==> src/rtl/control_hazard_pipeline_tracker.sv <==
// Three-stage destination-type tracker feeding the control hazard detector.
// Optional hazard stall counter enabled by defining TIA_HAZARD_STALL_COUNTER_EN.
module control_hazard_pipeline_tracker #(
  parameter int unsigned STALL_COUNT_WIDTH = 16,
  parameter int unsigned TIA_DT_WIDTH = 2,
  parameter logic [TIA_DT_WIDTH-1:0] TIA_DESTINATION_TYPE_NULL = '0
) (
  input  logic                    clock,
  input  logic                    reset,
  input  logic                    issue_valid,
  input  logic [TIA_DT_WIDTH-1:0] issue_dt,
  output logic                    issue_ready,
  input  logic                    hazard,
  input  logic                    pipeline_stall,
  input  logic                    flush,
  output logic [TIA_DT_WIDTH-1:0] first_downstream_dt,
  output logic [TIA_DT_WIDTH-1:0] second_downstream_dt,
  output logic [TIA_DT_WIDTH-1:0] third_downstream_dt,
  output logic                    retire_valid,
`ifdef TIA_HAZARD_STALL_COUNTER_EN
  output logic [TIA_DT_WIDTH-1:0] retire_dt,
  output logic [STALL_COUNT_WIDTH-1:0] hazard_stall_count
`else
  output logic [TIA_DT_WIDTH-1:0] retire_dt
`endif
);

  typedef struct packed {
    logic                    valid;
    logic [TIA_DT_WIDTH-1:0] dt;
  } entry_t;

  // Index 0 is stage 1 (youngest), index 2 is stage 3 (oldest).
  entry_t stage_q [3];
  logic   fire;

  always_comb begin
    issue_ready = !hazard && !pipeline_stall && !flush;
    fire        = issue_valid && issue_ready;
  end

  always_ff @(posedge clock) begin
    if (reset || flush) begin
      for (int unsigned i = 0; i < 3; i++) begin
        stage_q[i] <= '0;
      end
    end else if (!pipeline_stall) begin
      stage_q[2] <= stage_q[1];
      stage_q[1] <= stage_q[0];
      stage_q[0] <= fire ? {1'b1, issue_dt} : '0;
    end
  end

  always_comb begin
    first_downstream_dt  = stage_q[0].valid ? stage_q[0].dt : TIA_DESTINATION_TYPE_NULL;
    second_downstream_dt = stage_q[1].valid ? stage_q[1].dt : TIA_DESTINATION_TYPE_NULL;
    third_downstream_dt  = stage_q[2].valid ? stage_q[2].dt : TIA_DESTINATION_TYPE_NULL;
    retire_valid         = stage_q[2].valid && !pipeline_stall && !flush;
    retire_dt            = retire_valid ? stage_q[2].dt : TIA_DESTINATION_TYPE_NULL;
  end

`ifdef TIA_HAZARD_STALL_COUNTER_EN
  logic [STALL_COUNT_WIDTH-1:0] count_q;

  // Saturating: holds at all-ones rather than wrapping.
  always_ff @(posedge clock) begin
    if (reset) begin
      count_q <= '0;
    end else if (issue_valid && hazard && !pipeline_stall && !flush && (count_q != '1)) begin
      count_q <= count_q + 1'b1;
    end
  end

  assign hazard_stall_count = count_q;
`endif

endmodule

==> config.mk <==
export PLATFORM = asap7
export DESIGN_NAME = control_hazard_pipeline_tracker
export DESIGN_NICKNAME = d
export VERILOG_FILES = /design/src/rtl/control_hazard_pipeline_tracker.sv
export SDC_FILE = /design/constraint.sdc
export NUM_CORES = 1
export LEC_CHECK = 0
export CAP_MARGIN = 10
export CORE_AREA = 2.5 2.5 6.6 6.8
export CORNER = TC
export DETAILED_ROUTE_END_ITERATION = 6
export DIE_AREA = 0 0 9.1 9.3
export DONT_BUFFER_PORTS = 1
export PLACE_DENSITY_LB_ADDON = 0.1
export SYNTH_ARGS = -nofsm -noshare
export SYNTH_HDL_FRONTEND = slang
export SYNTH_SLANG_ARGS = --single-unit
==> constraint.sdc <==
# times in ps, capacitances in fF
create_clock -name clock -period 240 [get_ports clock]
set_input_delay 72 -clock clock [delete_from_list [all_inputs] [get_ports clock]]
set_output_delay 72 -clock clock [all_outputs]
set_load 5 [all_outputs]
# [Word-level counts from Yosys, hierarchy flattened]
# Memories as Yosys holds them, arrays and structs flattened.
# Cells that the tools add are included.
# Widths: inputs -> output; s select.
[totals] ff_bits=0 latch_bits=0 ramBits=9 rom_bits=0 in_bits=8 out_inout_bits=10 elab_cells=26 n_memories=1
[op_classes] add_sub_neg=0 mul=0 div_mod_pow=0 order_cmp=0 n_eq_ne=0 shifts=0 mux=13 n_bitwise=3 reduce_logical=9
[mem_list] memory="stage_q" words=3 width=3 rd=3 rd_ports_with_merged_regs=0 write_ports=3 line="34" source="entry_t stage_q [3];"
[ops] cell="$mux 3" count=4
[ops] cell="$mux 2" count=4
[ops] cell="$logic_and 1x1->1" count=5
[ops] cell="$mux 1" count=5
[ops] cell="$logic_not 1->1" count=3
[ops] cell="$or 1x1->1" count=3
[ops] cell="$logic_or 1x1->1" count=1

# [Longest topological paths before layout]
# Gate-level depths: netlist (run 1).
[logic_depth] depth_word=6 mapped_depth=4

# [Least setup slack after synthesis (run 1)]
# No wires, ideal clock.
[synth_path] kind="input -> output" start="in pipeline_stall" end="out retire_dt[0]" t_arrival_ps=156.2 setup_slack_ps=11.8 stages=3 cell_sequence="BUFx12f OR3x1 NOR2x1"
[synth_between] elab_chain_cells=4
[synth_rtl] element="start: declaration" line="14" source="input logic pipeline_stall,"
[synth_rtl] element="$logic_not 1->1" line="58" source="retire_valid = stage_q[2].valid && !pipeline_stall && !flush;"
[synth_rtl] element="$logic_and 1x1->1 (2 in series)" line="58"
[synth_rtl] element="$mux 2" line="59" source="retire_dt = retire_valid ? stage_q[2].dt : TIA_DESTINATION_TYPE_NULL;"
[synth_rtl] element="end: declaration" line="24" source="output logic [TIA_DT_WIDTH-1:0] retire_dt"
# Every way passes these cells.

==> results of run 1 <==
kinds of logic after synthesis:
logic type	count (synthesis)
AND/OR/NAND/NOR	21
AO/OA/AOI/OAI	9
buffers and inverters	10
flip-flops	9
report_power, final:
group	switching [mW]	internal [mW]	leakage, nW	total (mW)
Sequential	0.00140	0.0458	1.99	0.0472
Combinational	0.00306	0.00282	3.20	0.00588
Clock	0.0162	0.0168	0.273	0.0331
Total	0.0207	0.0654	5.47	0.0861
metrics by stage:
stage	TNS, ps	power [mW]
2_1_floorplan	0	0.0574
3_5_place_dp	0	0.0545
3_3_place_gp	0	0.0544
5_1_grt	-5.25	0.0881
6_report	0	0.0861
4_1_cts	-0.0620	0.0859
synth_stat cells:
| library cell | n | area share |
|---|---|---|
| AND4x1 | 2 | 0.031 |
| DFFHQNx1 | 9 | 0.40 |
| AO32x1 | 1 | 0.018 |
| OR3x1 | 2 | 0.027 |
| INVx1 | 7 | 0.047 |
| AND2x2 | 1 | 0.013 |
| NOR2x1 | 8 | 0.11 |
| OA211x2 | 6 | 0.11 |
| INVx2 | 1 | 0.0089 |
| BUFx12f | 2 | 0.081 |
| NOR2x2 | 2 | 0.045 |
| AO21x2 | 2 | 0.031 |
| NAND2x1 | 6 | 0.081 |
routing by layer:
metal | global-route usage | wire (um) | up-vias
M7 | 0 | 0 | -
M6 | 0 | 0 | 0
M5 | 0.0124 | 10 | 0
M4 | 0.0283 | 33 | 10
M3 | 0.0290 | 51 | 32
M2 | 0.0354 | 42 | 191
M1 | - | - | 165
worst max-delay path, stage by stage (launching register included):
cell	delay (ps)
DFFHQNx1	54
OR3x2	47
NOR2x2	23
repair_timing:
action	in CTS	in global routing
cloned	0	0
resized for setup	0	4
endpoints found under the setup margin	1	3
worst paths after layout:
kind,startpoint,to,slack [ps]
worst min register to register,stage_q[0][1],stage_q[0][1],76
worst max-delay path,stage_q[0][8],retire_dt[0],3
worst max register to register,stage_q[0][7],stage_q[0][7],112
worst min-delay path,issue_valid,stage_q[0][2],39
layout make-up:
class / instances / area, um^2 / area share
Clock buffer: 4 / 0.292 / 0.0394
Inverter: 8 / 0.379 / 0.0513
Multi-Input combinational cell: 30 / 3.13 / 0.424
Sequential cell: 9 / 2.62 / 0.355
Tap cell: 30 / 0.875 / 0.118
Timing Repair Buffer: 1 / 0.0875 / 0.0118
==> results by group, run 1 <==
Status
  • Status: complete, no violations

Drt
  • Drc violations: 0
  • Drt total wl: 136 um
  • DR pass1 iterations: 3
  • Number of vias per cell: 4.85
  • Drt initial violations: 26
  • Wire per inst: 1.66 um
  • Final ANT Viol Nets: 0
  • Routed vias: 398

Power and ir drop
  • Pwr Density: 11,700 nW/um^2
  • Static Leak: 5.47 nW
  • VDD IR max: 1.73 mV

Synth
  • Compound-gate portion of the synthesized area: 0.157
  • Post-Syn Area: 6.52 um^2
  • Register area share after synthesis: 0.403
  • Cells after synthesis: 49
  • Cell variety after synth: 13
  • Post-synthesis adder-cell area fraction: 0
  • Syn nets: 57
  • Synthesis-stage register bit count: 9
  • Simple-Gate Fraction of Synth Area: 0.304
  • Largest family of logic cells by synthesized area: simple AND/OR/NAND/NOR gates
  • Warnings, synthesis: 1
  • XOR/XNOR Fraction of Synth Area: 0
  • Synth Area per Inst: 0.133 um^2

Placement
  • IO Port Bufs: 0
  • Pre-CTS setup slack: 23.3 ps
  • Dpl hpwl: 114 um
  • Placed Instance Area: 6.95 um^2
  • RD Place Congestion: 0.477
  • Cells after DPL: 78

Final layout
  • Fill cells: 86
  • Commonest non-fill, non-tap cell in the layout: DFFHQNx1
  • Max reg flops: 9
  • Final cell count without fillers: 82
  • Finished Cell Area: 7.39 um^2
  • Register bank with the most flops: stage_q
  • Most frequent cells in the layout: DFFHQNx1 (9), NOR2x1 (6), INVx1 (6), NAND2x1 (6), OA211x2 (6)
  • Util after Layout: 0.451
  • Nets: 61
  • Biggest regs: stage_q: 9 flops
  • Area Growth Syn to Fin: 13.4%
  • N_diodes: 0
  • Layout cell share with drive strength beyond 1: 0.404

CTS
  • Insertion delay to the later sink of the worst-skew pair: 39 ps
  • Htree depth: 1
  • CTS sink count: 9
  • TritonCTS clock tree: done
  • CTS Buf Count: 3
  • CTS clk-pin slew, worst paths: 19 ps
  • Postcts setup bufs: 0
  • Clk root buf: BUFx2
  • Maximum clock insertion buffer count: 2
  • CTS Hold Bufs: 0

Timing
  • Unrepaired setup endpoints after global routing: true
  • Setup ws final: 3.08 ps
  • Rel. slew slack: 0.841
  • Fin crit share: 0.987
  • Hold WS: 39.2 ps
  • Max Clock Skew: 1.77 ps
  • Fmax: 4220 MHz
  • Final setup fails: 0
  • Final hold viol count: 0
  • Max-slew violations: 0
  • Min cycle time layout: 237 ps
  • Slew @ Worst Pin: 50.9 ps

Floorplanning
  • Initial core utilization: 0.397
  • Die Y-Extent: 9.30 um
  • I/O pins: 18
  • Row count: 15
  • Die area: 84.6 um^2
  • Die W: 9.10 um
  • Core area: 16.4 um^2

Hold path
  • Hold Path Stages: 1
  • Worst Hold Class: in2reg

Worst setup path
  • Worst Path Arrival: 165 ps
  • Crit end category: output pin
  • Crit start category: register
  • CP Max Fanout: 3
  • WP data required: 168 ps
  • Cell depth of the worst flop-to-flop path: 2
  • Crit path kind: reg2out

Global routing
  • Largest net degree at the start of global routing: 17
  • Overflow after GRT: 0
  • Total Routing Usage GR: 0.0206
  • Vias in the first global route: 396
  • First-pass GRT wire length: 197 um

Job
  • Max Cap Viol: 0
No activity file was read; power rests on OpenSTA's default activity.
==> run 2, diff against run 1 <==
- ABC_AREA: default -> 1
==> run 2 against run 1 <==
The flow now finishes with violations (negative setup slack). Sequential share of layout area fell by 1.2 points. Sequential power decreased by 4%. Combinational power down 18%. Via count down 10%. Synthesized area is 0.44% higher. Register-to-register slack better by 9.7 ps. Wire length shrank 8.1%. Clock skew rose by 0.60 ps. Non-clock buffer count unchanged. Cell area is 3.6% higher. Hold slack worse by 5.9 ps. First-iteration DRC count down 46%. Critical path type unchanged. Critical endpoint unchanged. Highest routed layer unchanged.
==> results by group, run 2 <==
Status
  • Status: finished with violations
  • Failing checks: negative setup slack

Drt
  • Number of vias per cell: 4.52 (-6.9%)
  • Wire per inst: 1.58 um (-4.6%)
  • Final ANT Viol Nets: 0 (unchanged)
  • WL M4: 27 um (-18%)
  • DR pass1 iterations: 2 (-1)
  • Max Used Layer: M5
  • Drc violations: 0 (unchanged)
  • Drt total wl: 125 um (-8.1%)
  • Drt initial violations: 14 (-46%)
  • Routed vias: 357 (-10%)
  • WL M2: 33 um (-21%)
  • Wire length on M3: 42 um (-18%)

Hold path
  • Hold Path Sink: stage_q[0][0]
  • Hold Path Stages: 2 (+1)
  • Worst Hold Launch: issue_dt[0]
  • Worst Hold Class: in2reg

CTS
  • Clk root buf: BUFx2
  • CTS sink count: 9 (unchanged)
  • Postcts setup bufs: 0 (unchanged)
  • Maximum clock insertion buffer count: 2 (unchanged)
  • CTS Hold Bufs: 0 (unchanged)
  • Htree depth: 1 (unchanged)
  • TritonCTS clock tree: done
  • CTS Buf Count: 3 (unchanged)
  • Insertion delay to the later sink of the worst-skew pair: 39 ps (about the same)
  • CTS clk-pin slew, worst paths: 18 ps (about the same)
  • Post_cts resized: 0 (unchanged)

Final layout
  • Nets: 58 (-4.9%)
  • N_diodes: 0 (unchanged)
  • Biggest regs: stage_q: 9 flops
  • Register bank with the most flops: stage_q
  • Area Growth Syn to Fin: 16.9%
  • Fill cells: 98 (+14%)
  • Layout cell share with drive strength beyond 1: 0.265 (-0.139)
  • Finished Cell Area: 7.65 um^2 (+3.6%)
  • Final cell count without fillers: 79 (-3.7%)
  • Max reg flops: 9 (unchanged)
  • Most frequent cells in the layout: DFFHQNx1 (9), INVx1 (8), NOR2x1 (7)
  • Commonest non-fill, non-tap cell in the layout: DFFHQNx1

Floorplanning
  • Core area: 16.4 um^2 (unchanged)
  • Die Y-Extent: 9.30 um (unchanged)
  • Die W: 9.10 um (unchanged)
  • I/O pins: 18 (unchanged)
  • Initial core utilization: 0.399 (+0.00177)
  • Row count: 15 (unchanged)
  • Die area: 84.6 um^2 (unchanged)

Worst setup path
  • Cell depth of the worst flop-to-flop path: 3 (+1)
  • Capture point of the worst reg-to-reg path: stage_q[0][0]
  • Worst Path Arrival: 172 ps (+7 ps)
  • CP Max Fanout: 3 (unchanged)
  • WP data required: 168 ps (about the same)
  • Crit start category: register
  • Reg2reg setup slack: 121 ps (+10 ps)
  • Crit path kind: reg2out
  • RR Startpoint: stage_q[0][0]
  • Crit end category: output pin

Power and ir drop
  • Design Power: 82.3 uW (-4.5%)
  • VDD IR max: 1.89 mV (+9.7%)
  • Pwr Density: 10,700 nW/um^2 (-7.8%)
  • Static Leak: 5.57 nW (+1.8%)

Global routing
  • Largest net degree at the start of global routing: 8 (-9)
  • Overflow after GRT: 0 (unchanged)
  • Vias in the first global route: 396 (unchanged)
  • Total Routing Usage GR: 0.0200 (-0.000501)
  • First-pass GRT wire length: 187 um (-5.1%)

Timing
  • Fin crit share: 1.01 (+0.0276)
  • Max Clock Skew: 2.37 ps (+0.597 ps)
  • Hold WS: 33.2 ps (-5.91 ps)
  • Setup ws final: -3.53 ps (-6.62 ps)
  • Fmax: 4110 MHz (-2.7%)
  • Final hold viol count: 0 (unchanged)
  • Slew @ Worst Pin: 54.0 ps (+3.12 ps)
  • Final setup fails: 2 (+2)
  • Rel. slew slack: 0.831 (-0.00975)
  • Min cycle time layout: 244 ps (+6.62 ps)
  • Unrepaired setup endpoints after global routing: true
  • Max-slew violations: 0 (unchanged)

Synth
  • Synth top cells by count: DFFHQNx1 (9), INVx1 (8), NOR2x1 (7)
  • Syn nets: 53 (-7.0%)
  • Register area share after synthesis: 0.401 (-0.00179)
  • Cell variety after synth: 13 (unchanged)
  • Synth area leaders: DFFHQNx1 (40%), OAI22x1 (13%), NOR2x1 (9.4%)
  • Post-Syn Area: 6.55 um^2 (+0.44%)
  • Cells after synthesis: 45 (-8.2%)
  • Most frequent cell after synthesis: DFFHQNx1
  • Top_reg_cell synth: DFFHQNx1
  • Asr flop ratio synth: 0 (unchanged)
  • Leading area contributor after synthesis: DFFHQNx1
  • Synthesis-stage register bit count: 9 (unchanged)
  • Warnings, synthesis: 1 (unchanged)
  • Synth top area share: 0.401 (-0.00179)
  • Synth Area per Inst: 0.145 um^2 (+9.4%)

Placement
  • Dpl hpwl: 110 um (-3.2%)
  • Cells after DPL: 75 (-3.8%)
  • IO Port Bufs: 0 (unchanged)
  • Placed Instance Area: 7.36 um^2 (+5.9%)
  • RD Place Congestion: 0.473 (-0.84%)
  • Pre-CTS setup slack: 20.7 ps (-2.58 ps)

Job
  • Max Cap Viol: 0 (unchanged)
## run 2: layer usage
layer  up-vias  track usage
M7           -            0
M6           0            0
M5           0       0.0258
M4          13       0.0253
M3          24       0.0268
M2         169       0.0260
M1         151            -
## run 2: cell families (layout without fill, tap and decap cells)
family	Yosys count	after routing	synth area share
simple gates	17	17	0.323
buf+inv	10	14	0.0891
compound gates	9	9	0.187
flops	9	9	0.401
## run 2: how the worst max path moves through the flow
stage,start,endpoint,cells after the start
after floorplan,pipeline_stall,retire_dt[0],4
after global placement,flush,retire_dt[1],3
after detailed placement,flush,retire_dt[1],3
after CTS,stage_q[0][8],retire_dt[1],3
after global routing,stage_q[0][8],retire_dt[1],3
final,stage_q[0][8],retire_dt[0],3
## run 2: worst max-delay path, stage by stage, from the launching register on
cell,delay [ps]
DFFHQNx1,55
INVx1,14
AND3x4,34
AND2x4,27
## run 2: report_power, final
part	leakage, nW	internal (mW)	switching, mW
Clock	0.273	0.0168	0.0154
Sequential	1.97	0.0448	0.000414
Combinational	3.32	0.00121	0.00360
Total	5.57	0.0629	0.0194
## run 2: area by class of cell
type | instances | area (um^2) | area share
multi-input combinational | 26 | 3.34 | 0.436
sequential | 9 | 2.62 | 0.343
tap | 30 | 0.875 | 0.114
inverter | 9 | 0.437 | 0.0571
clock buffer | 4 | 0.292 | 0.0381
timing repair buffer | 1 | 0.0875 | 0.0114
## run 2: metrics by stage
stage | TNS (ps) | util
2_1_floorplan | 0 | -
3_3_place_gp | 0 | 0.449
3_5_place_dp | 0 | 0.449
4_1_cts | -10.5 | 0.467
5_1_grt | -18.9 | 0.467
6_report | -7.03 | 0.467
==> run 3, diff against run 2 <==
- PLACE_DENSITY_LB_ADDON: 0.1 -> default
==> run 3 against run 2 <==
The flow still finishes with violations (negative setup slack). Hold slack improved by 1.0 ps. Cell count rose by 1.3%. Clock power is 2% lower.
==> results by group, run 3 (synthesis results as in run 2) <==
CTS
  • CTS clk-pin slew, worst paths: 17 ps (about the same)
  • Maximum clock insertion buffer count: 2 (unchanged)
  • Insertion delay to the later sink of the worst-skew pair: 38 ps (about the same)
  • TritonCTS clock tree: done
  • CTS Buf Count: 3 (unchanged)
  • CTS sink count: 9 (unchanged)
  • Htree depth: 1 (unchanged)
  • Clk root buf: BUFx2

Timing
  • Unrepaired setup endpoints after global routing: true
  • Final setup fails: 2 (unchanged)
  • Min cycle time layout: 242 ps (-2.03 ps)
  • Slew @ Worst Pin: 53.4 ps (-0.606 ps)
  • Max Clock Skew: 1.40 ps (-0.965 ps)
  • Fin crit share: 1.01 (-0.00844)
  • Final hold viol count: 0 (unchanged)
  • Setup ws final: -1.51 ps (+2.03 ps)
  • Max-slew violations: 0 (unchanged)
  • Rel. slew slack: 0.833 (+0.00189)
  • Fmax: 4140 MHz (+0.84%)

Global routing
  • Vias in the first global route: 397 (+0.25%)
  • Total Routing Usage GR: 0.0188 (-0.00126)
  • M3 usage: 0.0304 (+0.00358)
  • Overflow after GRT: 0 (unchanged)
  • Largest net degree at the start of global routing: 8 (unchanged)
  • M2 GRT Util: 0.0217 (-0.00431)
  • GR peak layer: M3
  • First-pass GRT wire length: 181 um (-3.2%)
  • GR Util M4: 0.0273 (+0.00199)

Status
  • Failing checks: negative setup slack
  • Status: finished with violations

Power and ir drop
  • Seq pwr share: 0.554 (+0.004)
  • Internal power: 62.9 uW (about the same)
  • Pwr Density: 10,400 nW/um^2 (-3.2%)
  • Static Leak: 5.84 nW (+4.9%)
  • Psw: 18.8 uW (-2.9%)
  • Clock power frac: 0.387 (-0.004)
  • Sw Ratio: 0.230 (-0.00530)
  • Combinational share of power: 0.059 (about the same)
  • VDD IR max: 3.24 mV (+71%)
  • Design Power: 81.7 uW (-0.64%)

Final layout
  • Most frequent cells in the layout: DFFHQNx1 (9), INVx1 (8), OAI22x1 (6)
  • Final cell count without fillers: 80 (+1.3%)
  • Area Growth Syn to Fin: 20.1%
  • Max reg flops: 9 (unchanged)
  • Commonest non-fill, non-tap cell in the layout: DFFHQNx1
  • Finished Cell Area: 7.86 um^2 (+2.7%)
  • Layout cell share with drive strength beyond 1: 0.320 (+0.0547)
  • Register bank with the most flops: stage_q
  • Biggest regs: stage_q: 9 flops
  • Nets: 59 (+1.7%)
  • N_diodes: 0 (unchanged)

Worst setup path
  • Worst Path Arrival: 170 ps (-2 ps)
  • Crit end category: output pin
  • Crit start category: register
  • Crit path kind: reg2out
  • CP Max Fanout: 3 (unchanged)
  • WP data required: 168 ps (about the same)

Floorplanning
  • Initial core utilization: 0.399 (unchanged)
  • Row count: 15 (unchanged)
  • Die area: 84.6 um^2 (unchanged)
  • Die Y-Extent: 9.30 um (unchanged)
  • Core area: 16.4 um^2 (unchanged)
  • Die W: 9.10 um (unchanged)
  • I/O pins: 18 (unchanged)

Drt
  • Routed vias: 353 (-1.1%)
  • Drt initial violations: 10 (-4)
  • Final ANT Viol Nets: 0 (unchanged)
  • Number of vias per cell: 4.41 (-2.4%)
  • Drt total wl: 119 um (-4.8%)
  • Drc violations: 0 (unchanged)
  • WL M2: 29 um (-12%)
  • Wire length on M3: 49 um (+17%)
  • WL M4: 23 um (-15%)
  • Wire per inst: 1.49 um (-6.0%)
  • DR pass1 iterations: 2 (unchanged)

Placement
  • RD Place Congestion: 0.440 (-7.1%)
  • IO Port Bufs: 0 (unchanged)
  • Dpl hpwl: 109 um (-1.5%)
  • Cells after DPL: 75 (unchanged)
  • Placed Instance Area: 7.36 um^2 (unchanged)

Hold path
  • Worst Hold Class: in2reg

Job
  • Max Cap Viol: 0 (unchanged)
[run 3: changes by cell type in the layout (fill, tap and decap cells not counted)]
| cell | previous run | this run |
|---|---|---|
| NOR2x1 | 7 | 5 |
| NOR2x2 | 1 | 3 |
| BUFx3 | 1 | 2 |
[run 3: final cells by class]
cell class | count | area (um^2)
clock buffers | 4 | 0.292
fillers | 89 | 8.54
inverters | 9 | 0.437
multi-input cells | 26 | 3.46
flip-flops and latches | 9 | 2.62
well taps | 30 | 0.875
repair buffers | 2 | 0.175
[run 3: metal layers]
metal  up-vias  part of all wire
M1         153                 -
M2         163              0.24
M3          23              0.41
M4          14              0.19
M5           0              0.14
M6           0                 0
M7           -                 0
[run 3: critical path, stage by stage, from the launching register on]
cell      delay (ps)
DFFHQNx1          54
INVx1             14
AND3x4            34
AND2x4            27
[run 3: stage by stage]
| step | worst slack, ps | TNS (ps) | util | hold WS, ps |
|---|---|---|---|---|
| after floorplan | 8.18 | 0 | - | 55.3 |
| after global placement | 21.2 | 0 | 0.449 | 57.2 |
| after detailed placement | 20.4 | 0 | 0.449 | 57.9 |
| after CTS | -2.90 | -5.79 | 0.472 | 33.5 |
| after global routing | -10.6 | -21.1 | 0.479 | 30.8 |
| final | -1.51 | -2.99 | 0.479 | 34.3 |
[run 3: power by group through the flow]
stage	Combinational, mW	Sequential [mW]	Clock [mW]
after CTS	0.00489	0.0453	0.0323
final	0.00480	0.0453	0.0316
after floorplan	0.00588	0.0468	0
after detailed placement	0.00488	0.0468	0
after global routing	0.00505	0.0451	0.0349
after global placement	0.00481	0.0468	0
[run 3: path summary, 6_finish.rpt]
kind                 startpoint            end  slack (ps)  cells past startpoint
setup / recovery  stage_q[0][8]   retire_dt[1]          -2                      3
hold / removal      issue_dt[1]  stage_q[0][1]          34                      2
setup reg to reg  stage_q[0][8]  stage_q[0][8]         114                      3
hold reg to reg   stage_q[0][1]  stage_q[0][4]          57                      1
[run 3: what timing repair did]
item / CTS / global route
setup buffers: 1 / 0
setup endpoints to repair: 2 / 4
resized for setup: 0 / 2
pin swaps: 0 / 0
hold buffers: 0 / 0
